[config.mk]
export PLATFORM = asap7
export DESIGN_NAME = change_payout_ctrl_flat
export DESIGN_NICKNAME = d
export VERILOG_FILES = /design/src/rtl/change_payout_ctrl_if.sv /design/src/rtl/change_payout_ctrl.sv /design/src/flat_wrapper.sv
export SDC_FILE = /design/constraint.sdc
export NUM_CORES = 1
export LEC_CHECK = 0
export CAP_MARGIN = 20
export CORE_MARGIN = 2
export CORE_UTILIZATION = 68
export CORNER = BC
export DETAILED_ROUTE_END_ITERATION = 6
export DONT_BUFFER_PORTS = 1
export HOLD_SLACK_MARGIN = 12.0
export PLACE_DENSITY = 0.95
export SLEW_MARGIN = 20
export SYNTH_ARGS = -nofsm -noshare
export SYNTH_HDL_FRONTEND = slang
export SYNTH_SLANG_ARGS = --single-unit
[constraint.sdc]
# times in ps, capacitances in fF
create_clock -name clk -period 560 [get_ports clk]
set_input_delay 56 -clock clk [delete_from_list [all_inputs] [get_ports clk]]
set_output_delay 56 -clock clk [all_outputs]
set_load 3 [all_outputs]
[src/rtl/change_payout_ctrl_if.sv]
// Coin hopper eject handshake: the controller drives req/sel and the hopper answers with ack.
interface change_payout_ctrl_if;
  logic       eject_req;
  logic [1:0] eject_sel;
  logic       eject_ack;

  modport master (output eject_req, output eject_sel, input eject_ack);
  modport slave  (input eject_req, input eject_sel, output eject_ack);
endinterface

[src/rtl/change_payout_ctrl.sv]
// Change/refund payout sequencer: greedy hi/mid/lo coin decomposition with per-tube inventory.
// Optional eject-ack timeout with operator-cleared FAULT state: define CHANGE_PAYOUT_TIMEOUT_EN.
//
// state    | meaning
// IDLE     | waiting for start, remaining/short hold last result
// SELECT   | pick largest affordable stocked coin, or finish
// EJECT    | eject_req held until hopper ack
// DONE     | one-cycle done pulse, short valid
// FAULT    | ack timed out, frozen until start clears (timeout build only)
module change_payout_ctrl #(
  parameter int W          = 8,
  parameter int INV_W      = 6,
  parameter int DEN_HI     = 10,
  parameter int DEN_MID    = 5,
  parameter int DEN_LO     = 1,
  parameter int INIT_INV   = 8,
  parameter int LOW_THRESH = 2
`ifdef CHANGE_PAYOUT_TIMEOUT_EN
  , parameter int TIMEOUT  = 64
`endif
) (
  input  logic                      clk,
  input  logic                      rst_n,
  change_payout_ctrl_if.master      ej,
  input  logic                      start_i,
  input  logic [W-1:0]              change_amt_i,
  input  logic                      refill_i,
  input  logic [1:0]                refill_sel_i,
  output logic                      busy_o,
  output logic                      done_o,
  output logic                      short_o,
  output logic [W-1:0]              remaining_o,
  output logic [INV_W-1:0]          inv_hi_o,
  output logic [INV_W-1:0]          inv_mid_o,
  output logic [INV_W-1:0]          inv_lo_o,
  output logic                      low_stock_o
);

  localparam logic [1:0]       SEL_LO   = 2'b01;
  localparam logic [1:0]       SEL_MID  = 2'b10;
  localparam logic [1:0]       SEL_HI   = 2'b11;
  localparam logic [W-1:0]     DHI      = W'(DEN_HI);
  localparam logic [W-1:0]     DMID     = W'(DEN_MID);
  localparam logic [W-1:0]     DLO      = W'(DEN_LO);
  localparam logic [INV_W-1:0] INV_INIT = INV_W'(INIT_INV);
  localparam logic [INV_W-1:0] INV_MAX  = {INV_W{1'b1}};
  localparam logic [INV_W-1:0] LOW_LIM  = INV_W'(LOW_THRESH);

  typedef enum logic [2:0] {
    S_IDLE,
    S_SELECT,
    S_EJECT,
    S_DONE
`ifdef CHANGE_PAYOUT_TIMEOUT_EN
    , S_FAULT
`endif
  } state_t;

  state_t           state_q, state_d;
  logic             req_q, req_d;
  logic [1:0]       sel_q, sel_d;
  logic             busy_q, busy_d;
  logic             done_q, done_d;
  logic             short_q, short_d;
  logic [W-1:0]     rem_q, rem_d;
  logic [INV_W-1:0] inv_hi_q, inv_hi_d;
  logic [INV_W-1:0] inv_mid_q, inv_mid_d;
  logic [INV_W-1:0] inv_lo_q, inv_lo_d;
  logic             dec_hi, dec_mid, dec_lo;
  logic [W-1:0]     den_cur;

`ifdef CHANGE_PAYOUT_TIMEOUT_EN
  localparam int TW = $clog2(TIMEOUT + 1);
  logic [TW-1:0] tmo_q, tmo_d;
`endif

  // A refill and an eject on the same tube in the same cycle cancel out.
  function automatic logic [INV_W-1:0] inv_next(input logic [INV_W-1:0] cur,
                                                input logic add, input logic sub);
    logic [INV_W-1:0] r;
    r = cur;
    if (add && !sub) begin
      r = (cur == INV_MAX) ? cur : cur + INV_W'(1);
    end else if (sub && !add) begin
      r = cur - INV_W'(1);
    end
    return r;
  endfunction

  always_comb begin
    case (sel_q)
      SEL_HI:  den_cur = DHI;
      SEL_MID: den_cur = DMID;
      default: den_cur = DLO;
    endcase
  end

  always_comb begin
    state_d = state_q;
    req_d   = req_q;
    sel_d   = sel_q;
    busy_d  = busy_q;
    done_d  = 1'b0;
    short_d = short_q;
    rem_d   = rem_q;
    dec_hi  = 1'b0;
    dec_mid = 1'b0;
    dec_lo  = 1'b0;
`ifdef CHANGE_PAYOUT_TIMEOUT_EN
    tmo_d   = tmo_q;
`endif
    case (state_q)
      S_IDLE: begin
        if (start_i) begin
          rem_d   = change_amt_i;
          busy_d  = 1'b1;
          state_d = S_SELECT;
        end
      end
      S_SELECT: begin
        if (rem_q >= DHI && inv_hi_q != '0) begin
          sel_d   = SEL_HI;
          req_d   = 1'b1;
          state_d = S_EJECT;
        end else if (rem_q >= DMID && inv_mid_q != '0) begin
          sel_d   = SEL_MID;
          req_d   = 1'b1;
          state_d = S_EJECT;
        end else if (rem_q >= DLO && inv_lo_q != '0) begin
          sel_d   = SEL_LO;
          req_d   = 1'b1;
          state_d = S_EJECT;
        end else begin
          done_d  = 1'b1;
          short_d = (rem_q != '0);
          state_d = S_DONE;
        end
`ifdef CHANGE_PAYOUT_TIMEOUT_EN
        tmo_d = TW'(TIMEOUT - 1);
`endif
      end
      S_EJECT: begin
        if (ej.eject_ack) begin
          rem_d   = rem_q - den_cur;
          dec_hi  = (sel_q == SEL_HI);
          dec_mid = (sel_q == SEL_MID);
          dec_lo  = (sel_q == SEL_LO);
          req_d   = 1'b0;
          state_d = S_SELECT;
        end
`ifdef CHANGE_PAYOUT_TIMEOUT_EN
        else if (tmo_q == '0) begin
          req_d   = 1'b0;
          state_d = S_FAULT;
        end else begin
          tmo_d = tmo_q - TW'(1);
        end
`endif
      end
      S_DONE: begin
        busy_d  = 1'b0;
        state_d = S_IDLE;
      end
`ifdef CHANGE_PAYOUT_TIMEOUT_EN
      S_FAULT: begin
        // start here is an operator clear only, not a new payout
        if (start_i) begin
          done_d  = 1'b1;
          short_d = 1'b1;
          state_d = S_DONE;
        end
      end
`endif
      default: state_d = S_IDLE;
    endcase

    inv_hi_d  = inv_next(inv_hi_q,  refill_i && refill_sel_i == SEL_HI,  dec_hi);
    inv_mid_d = inv_next(inv_mid_q, refill_i && refill_sel_i == SEL_MID, dec_mid);
    inv_lo_d  = inv_next(inv_lo_q,  refill_i && refill_sel_i == SEL_LO,  dec_lo);
  end

  always_ff @(posedge clk or negedge rst_n) begin
    if (!rst_n) begin
      state_q   <= S_IDLE;
      req_q     <= 1'b0;
      sel_q     <= 2'b00;
      busy_q    <= 1'b0;
      done_q    <= 1'b0;
      short_q   <= 1'b0;
      rem_q     <= '0;
      inv_hi_q  <= INV_INIT;
      inv_mid_q <= INV_INIT;
      inv_lo_q  <= INV_INIT;
`ifdef CHANGE_PAYOUT_TIMEOUT_EN
      tmo_q     <= '0;
`endif
    end else begin
      state_q   <= state_d;
      req_q     <= req_d;
      sel_q     <= sel_d;
      busy_q    <= busy_d;
      done_q    <= done_d;
      short_q   <= short_d;
      rem_q     <= rem_d;
      inv_hi_q  <= inv_hi_d;
      inv_mid_q <= inv_mid_d;
      inv_lo_q  <= inv_lo_d;
`ifdef CHANGE_PAYOUT_TIMEOUT_EN
      tmo_q     <= tmo_d;
`endif
    end
  end

  assign ej.eject_req = req_q;
  assign ej.eject_sel = sel_q;
  assign busy_o       = busy_q;
  assign done_o       = done_q;
  assign short_o      = short_q;
  assign remaining_o  = rem_q;
  assign inv_hi_o     = inv_hi_q;
  assign inv_mid_o    = inv_mid_q;
  assign inv_lo_o     = inv_lo_q;
  assign low_stock_o  = (inv_hi_q <= LOW_LIM) || (inv_mid_q <= LOW_LIM) || (inv_lo_q <= LOW_LIM);

endmodule

[src/flat_wrapper.sv]
// flat-port wrapper written by rule: the top's interface ports become plain ports
module change_payout_ctrl_flat 
#(
  parameter int W          = 8,
  parameter int INV_W      = 6,
  parameter int DEN_HI     = 10,
  parameter int DEN_MID    = 5,
  parameter int DEN_LO     = 1,
  parameter int INIT_INV   = 8,
  parameter int LOW_THRESH = 2

)
  (clk, rst_n, start_i, change_amt_i, refill_i, refill_sel_i, busy_o, done_o, short_o, remaining_o, inv_hi_o, inv_mid_o, inv_lo_o, low_stock_o, ej_eject_req, ej_eject_sel, ej_eject_ack);
  change_payout_ctrl_if ej_i ();
  input  logic clk;
  input  logic rst_n;
  input  logic start_i;
  input  logic [W-1:0] change_amt_i;
  input  logic refill_i;
  input  logic [1:0] refill_sel_i;
  output logic busy_o;
  output logic done_o;
  output logic short_o;
  output logic [W-1:0] remaining_o;
  output logic [INV_W-1:0] inv_hi_o;
  output logic [INV_W-1:0] inv_mid_o;
  output logic [INV_W-1:0] inv_lo_o;
  output logic low_stock_o;
  output wire logic [$bits(ej_i.eject_req)-1:0] ej_eject_req;
  output wire logic [$bits(ej_i.eject_sel)-1:0] ej_eject_sel;
  input wire logic [$bits(ej_i.eject_ack)-1:0] ej_eject_ack;
  assign ej_eject_req = ej_i.eject_req;
  assign ej_eject_sel = ej_i.eject_sel;
  assign ej_i.eject_ack = ej_eject_ack;
  change_payout_ctrl #(.W(W), .INV_W(INV_W), .DEN_HI(DEN_HI), .DEN_MID(DEN_MID), .DEN_LO(DEN_LO), .INIT_INV(INIT_INV), .LOW_THRESH(LOW_THRESH)) u_core (.clk(clk), .rst_n(rst_n), .ej(ej_i), .start_i(start_i), .change_amt_i(change_amt_i), .refill_i(refill_i), .refill_sel_i(refill_sel_i), .busy_o(busy_o), .done_o(done_o), .short_o(short_o), .remaining_o(remaining_o), .inv_hi_o(inv_hi_o), .inv_mid_o(inv_mid_o), .inv_lo_o(inv_lo_o), .low_stock_o(low_stock_o));
endmodule
==> results of run 1 <==
-- cell families (layout without fill, tap and decap cells) --
group / Yosys count / after routing / synth area share, %
simple gates: 90 / 90 / 23.7
xor+xnor: 15 / 15 / 6.97
fa+ha+maj: 3 / 3 / 1.66
compound gates: 72 / 72 / 23.1
buf+inv: 60 / 57 / 9.47
other cells: 1 / 34 / 0.119
flops: 34 / 34 / 35.0
-- layer usage --
| metal | vias to the layer above | GRT usage (%) | routed length, um |
|---|---|---|---|
| M4 | 31 | 4.03 | 128 |
| M1 | 973 | - | - |
| M5 | 0 | 1.63 | 31 |
| M6 | 0 | 0 | 0 |
| M3 | 253 | 14.8 | 375 |
| M2 | 1431 | 14.9 | 224 |
| M7 | - | 0 | 0 |
-- cell type report --
class,instances,area share [%]
clock buffers,8,2.15
well taps,52,3.85
tie cells,34,3.77
multi-input cells,180,51.7
inverters,48,5.62
repair buffers,1,0.185
flip-flops and latches,34,32.7
-- flip-flops by register name, summed over array words and instances, names as in the netlist --
signal	flops
u_core.remaining_o	8
u_core.state_q	2
u_core.inv_mid_o	6
u_core.short_o	1
u_core.inv_lo_o	6
u_core.busy_o	1
u_core.ej.eject_req	1
u_core.inv_hi_o	6
u_core.done_o	1
u_core.ej.eject_sel	2
-- layout by cell type, fill, tap and decap left out, drive strengths merged, types with 2 or more instances in the layout --
| cell | n |
|---|---|
| INV | 48 |
| DFFASRHQN | 34 |
| TIEHI | 34 |
| OR3 | 16 |
| AND3 | 16 |
| OAI21 | 16 |
| XNOR2 | 15 |
| AO21 | 14 |
| NAND2 | 12 |
| AO22 | 12 |
| OR5 | 10 |
| AND2 | 9 |
| AO32 | 9 |
| BUF | 9 |
| AND4 | 8 |
| OA21 | 7 |
| NOR2 | 7 |
| OR2 | 6 |
| AOI22 | 5 |
| AND5 | 4 |
| AOI21 | 3 |
| FA | 3 |
| OA211 | 2 |
| OA31 | 2 |
| OR4 | 2 |
-- power by group through the flow --
stage / sequential, mW / clock (mW) / combinational (mW)
floorplan: 0.214 / 0 / 0.321
global placement: 0.235 / 0 / 0.318
detailed placement: 0.237 / 0 / 0.322
CTS: 0.235 / 0.0651 / 0.326
global route: 0.240 / 0.0677 / 0.340
finish: 0.236 / 0.0650 / 0.325
-- timing repair --
| action | in CTS | in global routing |
|---|---|---|
| hold buffers | 1 | 0 |
| setup buffers | 0 | 0 |
| endpoints found under the hold margin | 34 | 0 |
-- worst min path at each step --
stage / from / slack, ps / end / depth (start not counted)
after global routing: ej_eject_ack / 20 / u_core.ej.eject_req / 2
final: ej_eject_ack / 21 / u_core.ej.eject_req / 2
after global placement: u_core.short_o / 39 / u_core.short_o / 1
after CTS: ej_eject_ack / 21 / u_core.ej.eject_req / 2
after floorplan: rst_n / 30 / u_core.inv_hi_o[3] / 0
after detailed placement: u_core.short_o / 40 / u_core.short_o / 1
-- per-stage QoR --
step | cell area [um^2] | total power, mW | util [%]
6_report | 39.4 | 0.626 | 77.0
5_1_grt | 39.4 | 0.647 | 77.0
4_1_cts | 39.4 | 0.625 | 77.0
3_5_place_dp | 38.5 | 0.560 | 75.2
3_3_place_gp | 38.5 | 0.553 | 75.2
2_1_floorplan | 38.2 | 0.535 | -
-- worst register-to-register path, delay by kind of cell (launching register included) --
kind	cells	stage delay, ps
compound gates	1	23
xor+xnor	1	10
fa+ha+maj	1	20
buf+inv	2	48
flops	1	71
simple gates	3	119
==> summary.md, run 1 <==
| Metric | Value |
|---|---|
| Outcome | `finished clean` |
| Power Density | `15900 mW/mm^2` |
| Worst Setup EP | `u_core.inv_mid_o[4]` |
| Final GP Congestion | `0.589` |
| CTS sink cnt | `34` |
| Floorplan row count | `26` |
| TritonRoute pass-1 iters | `3` |
| Worst-path cell chain | `INVx2, AND5x1, NOR2x1, FAx1, INVx1, OR5x1, AO22x1, XNOR2x1` |
| WP data required | `584 ps` |
| R2R setup slack | `256 ps` |
| Worst hold margin | `21.3 ps` |
| Post-synth top area share | `35.0%` |
| Synth cell count leaders | `INVx1 (45), DFFASRHQNx1 (34), AND3x1 (16), OAI21x1 (16), OR3x1 (16)` |
| Global-route wire length before repair | `1.21 mm` |
| Multi-input gate area | `20.4 um^2` |
| Final Max Tran Viols | `0` |
| Top cell family by delay on the critical path | `simple AND/OR/NAND/NOR gates` |
| Final Hold Viols | `0` |
| Post-synthesis sequential element count | `34` |
| Post-layout min period | `304 ps` |
| Mean Syn Cell Area | `0.134 um^2` |
| Clock latency at the later pin of the worst-skew pair | `38 ps` |
| Setup WS pre-CTS | `264 ps` |
| Vias per cell | `7.53` |
| Switch Pwr | `0.302 mW` |
| Total die area | `129 um^2` |
| Iter 0 DRT Violations | `97` |
| Leak pwr | `19.5 nW` |
| CP max stage delay | `71 ps` |
| DR DRC count | `0` |
| Largest net degree at the start of global routing | `35` |
| Cts bufs inserted | `5` |
| Reg-to-Reg End | `u_core.inv_mid_o[4]` |
| Data arrival, critical path | `328 ps` |
| Netlist cell types | `37` |
| Post-synth top area cell | `DFFASRHQNx1` |
| Die Y | `11.4 um` |
| Total GRT Usage | `7.27%` |
| Post-synthesis sequential area ratio | `35.0%` |
| Avg WL per Cell | `2.13 um` |
| Synth Warn # | `1` |
| Root buf cell | `BUFx2` |
| Post_cts resized | `0` |
| Post-Syn Area | `36.8 um^2` |
| Nets | `322` |
| Switching Fraction | `48.2%` |
| Power Internal | `0.324 mW` |
| Sequential share of power | `37.8%` |
| CTS clock-pin slew for the worst setup and hold paths | `23 ps` |
| Worst r2r src | `u_core.state_q[1]` |
| Setup CP Type | `flip-flop to flip-flop` |
| Share of layout cells above drive strength 1 | `15.1%` |
| Core ar. | `51.2 um^2` |
| Max-cap violations | `0` |
| Slew @ Worst Pin | `124 ps` |
| Peak Freq | `3.29 GHz` |
| Sequential cell area | `12.9 um^2` |
| FFs w/ async S/R, synth | `100%` |
| Number of global-route vias before repair | `2460` |
| # diodes | `0` |
| Power share of the clock group | `10.4%` |
| CTS tree | `done` |
| CP Max Fanout | `12` |
| Crit start category | `flip-flop` |
| WP buf/inv | `2` |
| Setup TNS | `0 ps` |
| Min-Delay Path Class | `input port to flip-flop` |
| Slowest cell on crit path | `DFFASRHQNx1` |
| Synth area leaders | `DFFASRHQNx1 (35%), INVx1 (5.3%), XNOR2x1 (5.2%), OAI21x1 (5.1%), AO22x1 (4.3%)` |
| CTS H-Tree Depth | `2` |
| Final cell count without fillers | `357` |
| Fill cells | `258` |
| RSZ-0062 raised after global routing | `no` |
| Critical path startpoint | `u_core.state_q[1]` |
| Most frequent cell after synthesis | `INVx1` |
| Max IR drop VDD | `0.00323 V` |
| Via count | `2688` |
| CP Depth | `8` |
| Drt total wl | `761 um` |
| Count of input and output buffers | `0` |
| Post-synth top flop | `DFFASRHQNx1` |
| Crit share post-route | `54.2%` |
| Post-DP HPWL | `586 um` |
| Final clock skew | `3.15 ps` |
| Final setup viols | `0` |
| GRT overflow | `0` |
| Die W | `11.4 um` |
| Worst Slack Setup Final | `256 ps` |
| Num ports | `48` |
| Initial core utilization | `71.9%` |
| Reg2Reg Depth | `8` |
| Max-slew headroom | `61.3%` |
| Detail Route Antenna Nets | `0` |
| Syn Inst Count | `275` |
| Area Growth Syn to Fin | `7.09%` |
| Clk buf depth | `2` |
| Comb pwr share | `51.9%` |
| Placed Instances | `348` |
| CP endpoint kind | `flip-flop` |
No activity file was read; power rests on OpenSTA's default activity.
==> run 2: changes to the inputs <==
- CORE_UTILIZATION: 68 -> 63
- PLACE_DENSITY: 0.95 -> 0.91
- clock period: 560 -> 300 ps (I/O delays scaled with it)
==> run 2 against run 1 <==
  * Via count grew 6.7%
  * Non-clock buffer count rose by 17
  * Clock-buffer cell count unchanged
  * Register-to-register slack worse by 210 ps
  * Sequential share of layout area is 1.1 points lower
  * Critical endpoint unchanged
  * Core utilization is 3.1 points lower
  * Hold slack got worse by 6.2 ps
  * Maximum frequency is 19% higher
  * Die area increased by 5.1%
  * Largest power group unchanged
  * Critical path depth did not move
  * Sequential cell count did not move
  * Global-route usage down 0.36 points
==> summary.md, run 2 (synthesized netlist as in run 1, its figures left out) <==
| Metric | Value |
|---|---|
| Core ar. | `55.1 um^2` |
| Placed inst area | `38.8 um^2` |
| Num ports | `48` |
| Max-slew headroom | `63.8%` |
| Max reg flops | `8` |
| TritonRoute pass-1 iters | `4` |
| Count of input and output buffers | `0` |
| Clk buf depth | `2` |
| Cts bufs inserted | `5` |
| HP Start | `change_amt_i[7]` |
| Worst-path cell chain | `INVx4, AND5x1, NOR2x1, FAx1, INVx1, OR5x1, AO22x1, XNOR2x1` |
| Critical path startpoint | `u_core.ej.eject_sel[1]` |
| Setup CP Type | `flip-flop to flip-flop` |
| Crit start category | `flip-flop` |
| Avg WL per Cell | `2.05 um` |
| Clock latency at the later pin of the worst-skew pair | `38 ps` |
| Worst Setup EP | `u_core.inv_mid_o[4]` |
| Crit share post-route | `85.3%` |
| Global-route wire length before repair | `1.24 mm` |
| RSZ-0062 raised after global routing | `no` |
| Total die area | `136 um^2` |
| Final Max Tran Viols | `0` |
| Initial core utilization | `66.8%` |
| WP data required | `324 ps` |
| Max IR drop VDD | `0.00633 V` |
| Max-cap violations | `0` |
| Most frequent cells in the layout | `INVx1 (45), DFFASRHQNx1 (34), TIEHIx1 (34)` |
| Power Density | `29000 mW/mm^2` |
| Fill cells | `284` |
| CTS tree | `done` |
| Outcome | `finished clean` |
| Area Growth Syn to Fin | `10.7%` |
| Nets | `339` |
| Slowest cell on crit path | `DFFASRHQNx1` |
| Final setup viols | `0` |
| # diodes | `0` |
| Setup TNS | `0 ps` |
| Drt total wl | `771 um` |
| Iter 0 DRT Violations | `154` |
| CP endpoint kind | `flip-flop` |
| Reg-to-Reg End | `u_core.inv_mid_o[4]` |
| CP max stage delay | `69 ps` |
| Most common cell after layout, fill and taps aside | `INVx1` |
| Final clock skew | `3.36 ps` |
| Worst hold margin | `15.1 ps` |
| Floorplan row count | `27` |
| Number of global-route vias before repair | `2527` |
| Final GP Congestion | `0.564` |
| Largest net degree at the start of global routing | `35` |
| Final Hold Viols | `0` |
| Root buf cell | `BUFx2` |
| CTS H-Tree Depth | `2` |
| Worst r2r src | `u_core.ej.eject_sel[1]` |
| Via count | `2868` |
| Final core occ | `73.9%` |
| Share of layout cells above drive strength 1 | `19.6%` |
| R2R setup slack | `44 ps` |
| Post_cts resized | `0` |
| Post-DP HPWL | `570 um` |
| Data arrival, critical path | `280 ps` |
| Die Y | `11.6 um` |
| Final Cell Area | `40.8 um^2` |
| Reg2Reg Depth | `8` |
| Detail Route Antenna Nets | `0` |
| CTS clock-pin slew for the worst setup and hold paths | `24 ps` |
| CTS sink cnt | `34` |
| Vias per cell | `7.63` |
| Min-Delay Path Class | `input port to flip-flop` |
| Die W | `11.6 um` |
| CP Max Fanout | `7` |
| Leak pwr | `20.4 nW` |
| Total GRT Usage | `6.91%` |
| Peak Freq | `3.91 GHz` |
| DR DRC count | `0` |
| GRT overflow | `0` |
| Post-layout min period | `256 ps` |
| Slew @ Worst Pin | `116 ps` |
-- run 2: changes by cell type in the layout (fill, tap and decap cells not counted), sizes merged --
cell,before,now
BUF,9,26
-- run 2: what timing repair did --
item	4_1_cts	5_1_grt
hold buffers	15	0
endpoints found under the setup margin	0	0
setup buffers	0	0
hold endpoints to repair	45	0
-- run 2: worst max-delay path: cells and delay by family, from the launching register on --
family	cells	cell delay, ps
xor+xnor	1	10
buf+inv	2	38
simple gates	3	80
flops	1	69
fa+ha+maj	1	20
compound gates	1	23
-- run 2: metrics by stage --
step / instances / total power, mW / setup slack (ps)
2_1_floorplan: 308 / 0.998 / 48.8
5_1_grt: 376 / 1.22 / 38.5
3_3_place_gp: 353 / 1.04 / 54.2
6_report: 376 / 1.18 / 44.2
3_5_place_dp: 353 / 1.05 / 50.5
4_1_cts: 376 / 1.18 / 45.9
-- run 2: power by group --
part	switching (mW)	total, mW	internal [mW]	leakage [nW]
clock network	0.0577	0.122	0.0640	0.641
logic	0.360	0.627	0.267	15.8
registers	0.149	0.433	0.284	3.98
-- run 2: final cells by class --
| type | instances | area, um^2 | share of cell area (%) |
|---|---|---|---|
| repair buffers | 18 | 1.36 | 3.33 |
| tie cells | 34 | 1.49 | 3.65 |
| clock buffers | 8 | 0.846 | 2.08 |
| well taps | 54 | 1.57 | 3.86 |
| multi-input cells | 180 | 20.4 | 50.0 |
| flip-flops and latches | 34 | 12.9 | 31.6 |
| inverters | 48 | 2.22 | 5.44 |
-- run 2: layer usage --
metal	vias up	global-route usage, %	wire [um]
M4	44	2.96	112
M5	0	1.48	28
M6	0	0	0
M3	273	14.4	390
M2	1544	14.6	240
M7	-	0	0
M1	1007	-	-
-- run 2: how the worst min path moves through the flow --
stage | end | depth (start not counted)
floorplan | u_core.inv_hi_o[3] | 0
global placement | u_core.inv_mid_o[1] | 0
detailed placement | u_core.inv_mid_o[3] | 0
CTS | u_core.remaining_o[7] | 3
global route | u_core.remaining_o[7] | 3
finish | u_core.remaining_o[7] | 3
==> run 3: changes to the inputs <==
- CORE_ASPECT_RATIO: not set -> 0.9
==> run 3 against run 2 <==
  * Highest routed layer unchanged
  * Via count fell by 0.35%
  * Sequential cell count did not move
  * Critical path depth did not move
  * Maximum frequency rose by 1.5%
  * Combinational power rose by 2%
  * Critical path type unchanged
  * Clock power barely moved
==> summary.md, run 3 (synthesized netlist as in run 1, its figures left out) <==
| Metric | Value |
|---|---|
| Worst Slack Setup Final | `47.9 ps` |
| RSZ-0062 raised after global routing | `no` |
| Post-layout min period | `252 ps` |
| Crit share post-route | `84.0%` |
| Final cell count without fillers | `375` |
| Slew @ Worst Pin | `117 ps` |
| Largest net degree at the start of global routing | `35` |
| Die Y | `11.3 um` |
| Most common cell after layout, fill and taps aside | `INVx1` |
| CP endpoint kind | `flip-flop` |
| Hold depth | `4` |
| Final Max Tran Viols | `0` |
| Total GRT Usage | `6.96%` |
| Core ar. | `56.1 um^2` |
| Most frequent cells in the layout | `INVx1 (45), DFFASRHQNx1 (34), TIEHIx1 (34)` |
| Reg-to-Reg End | `u_core.inv_mid_o[4]` |
| CP Max Fanout | `7` |
| Worst r2r src | `u_core.ej.eject_sel[1]` |
| Global-route wire length before repair | `1.24 mm` |
| Num ports | `48` |
| WP data required | `324 ps` |
| Outcome | `finished clean` |
| Total die area | `136 um^2` |
| Area Growth Syn to Fin | `10.8%` |
| Final Cell Area | `40.8 um^2` |
| Drt total wl | `783 um` |
| Via count | `2858` |
| Max IR drop VDD | `0.00624 V` |
| Clock latency at the later pin of the worst-skew pair | `38 ps` |
| Reg2Reg Depth | `8` |
| Nets | `340` |
| WL M2 | `253 um` |
| Max-cap violations | `0` |
| Root buf cell | `BUFx2` |
| Post-DP HPWL | `578 um` |
| Min-Delay Path Class | `input port to flip-flop` |
| Leak pwr | `20.5 nW` |
| Most Crowded Layer GR | `M2` |
| Final Hold Viols | `0` |
| Share of layout cells above drive strength 1 | `19.8%` |
| R2R setup slack | `48 ps` |
| Clk buf depth | `2` |
| Peak Freq | `3.97 GHz` |
| Power Total | `1.19 mW` |
| Max-slew headroom | `63.5%` |
| Iter 0 DRT Violations | `138` |
| Count of input and output buffers | `0` |
| CTS sink cnt | `34` |
| Cts bufs inserted | `5` |
| TritonRoute pass-1 iters | `3` |
| Data arrival, critical path | `276 ps` |
| M2 usage in global routing | `14.7%` |
| Final core occ | `72.7%` |
| Slowest cell on crit path | `DFFASRHQNx1` |
| Final setup viols | `0` |
| Final GP Congestion | `0.571` |
| Final clock skew | `3.41 ps` |
| DR DRC count | `0` |
| GRT overflow | `0` |
| CTS tree | `done` |
| Worst Setup EP | `u_core.inv_mid_o[4]` |
| Power Density | `29100 mW/mm^2` |
| Setup TNS | `0 ps` |
| Placed Instances | `352` |
| # diodes | `0` |
| Floorplan row count | `26` |
| Global Route M4 Usage | `2.80%` |
| Setup WS pre-CTS | `53.8 ps` |
| Worst hold margin | `15.5 ps` |
| Crit start category | `flip-flop` |
| Placed inst area | `38.8 um^2` |
| CTS H-Tree Depth | `2` |
| Vias per cell | `7.62` |
| Routing usage on M3 | `14.1%` |
| Detail Route Antenna Nets | `0` |
| Die W | `12.1 um` |
| Wire length on M3 | `386 um` |
| CTS clock-pin slew for the worst setup and hold paths | `23 ps` |
| Worst-path cell chain | `INVx4, AND5x1, NOR2x1, FAx1, INVx1, OR5x1, AO22x1, XNOR2x1` |
| Avg WL per Cell | `2.09 um` |
| Number of global-route vias before repair | `2545` |
| Max reg flops | `8` |
| Critical path startpoint | `u_core.ej.eject_sel[1]` |
| Initial core utilization | `65.6%` |
| CP max stage delay | `68 ps` |
| DR WL M4 | `111 um` |
| Setup CP Type | `flip-flop to flip-flop` |
| Fill cells | `292` |
-- run 3: how the worst min path moves through the flow --
| stage | start | to | slack, ps |
|---|---|---|---|
| after detailed placement | rst_n | u_core.inv_hi_o[5] | 14 |
| after global placement | rst_n | u_core.inv_hi_o[5] | 14 |
| after global routing | change_amt_i[7] | u_core.remaining_o[7] | 13 |
| final | change_amt_i[5] | u_core.remaining_o[5] | 16 |
| after CTS | change_amt_i[4] | u_core.remaining_o[4] | 14 |
| after floorplan | rst_n | u_core.inv_hi_o[3] | 4 |
-- run 3: routing by layer --
metal | vias to the layer above | share of wire (%)
M1 | 1009 | -
M2 | 1580 | 32
M3 | 241 | 49
M4 | 28 | 14
M5 | 0 | 4.0
M6 | 0 | 0
M7 | - | 0
-- run 3: repair_timing --
action	CTS	global route
hold endpoints to repair	45	0
hold buffers	15	0
resized for setup	0	0
setup buffers	0	0
-- run 3: power by group --
part / switching, mW / total (mW) / internal (mW) / leakage (nW)
registers: 0.144 / 0.428 / 0.284 / 3.98
logic: 0.367 / 0.637 / 0.270 / 15.9
clock network: 0.0581 / 0.122 / 0.0640 / 0.641
total: 0.569 / 1.19 / 0.618 / 20.5
-- run 3: cell type report --
class	count	area, um^2	share of cell area [%]
clock buffer	8	0.846	2.07
inverter	48	2.22	5.43
multi-input combinational	180	20.4	50.0
sequential	34	12.9	31.6
timing repair buffer	19	1.44	3.54
tie	34	1.49	3.65
tap	52	1.52	3.72
-- run 3: critical path: cells and delay by family (launching register included) --
kind	cells	cell delay, ps
compound gates	1	23
xor+xnor	1	9
fa+ha+maj	1	19
buf+inv	2	38
flops	1	68
simple gates	3	79
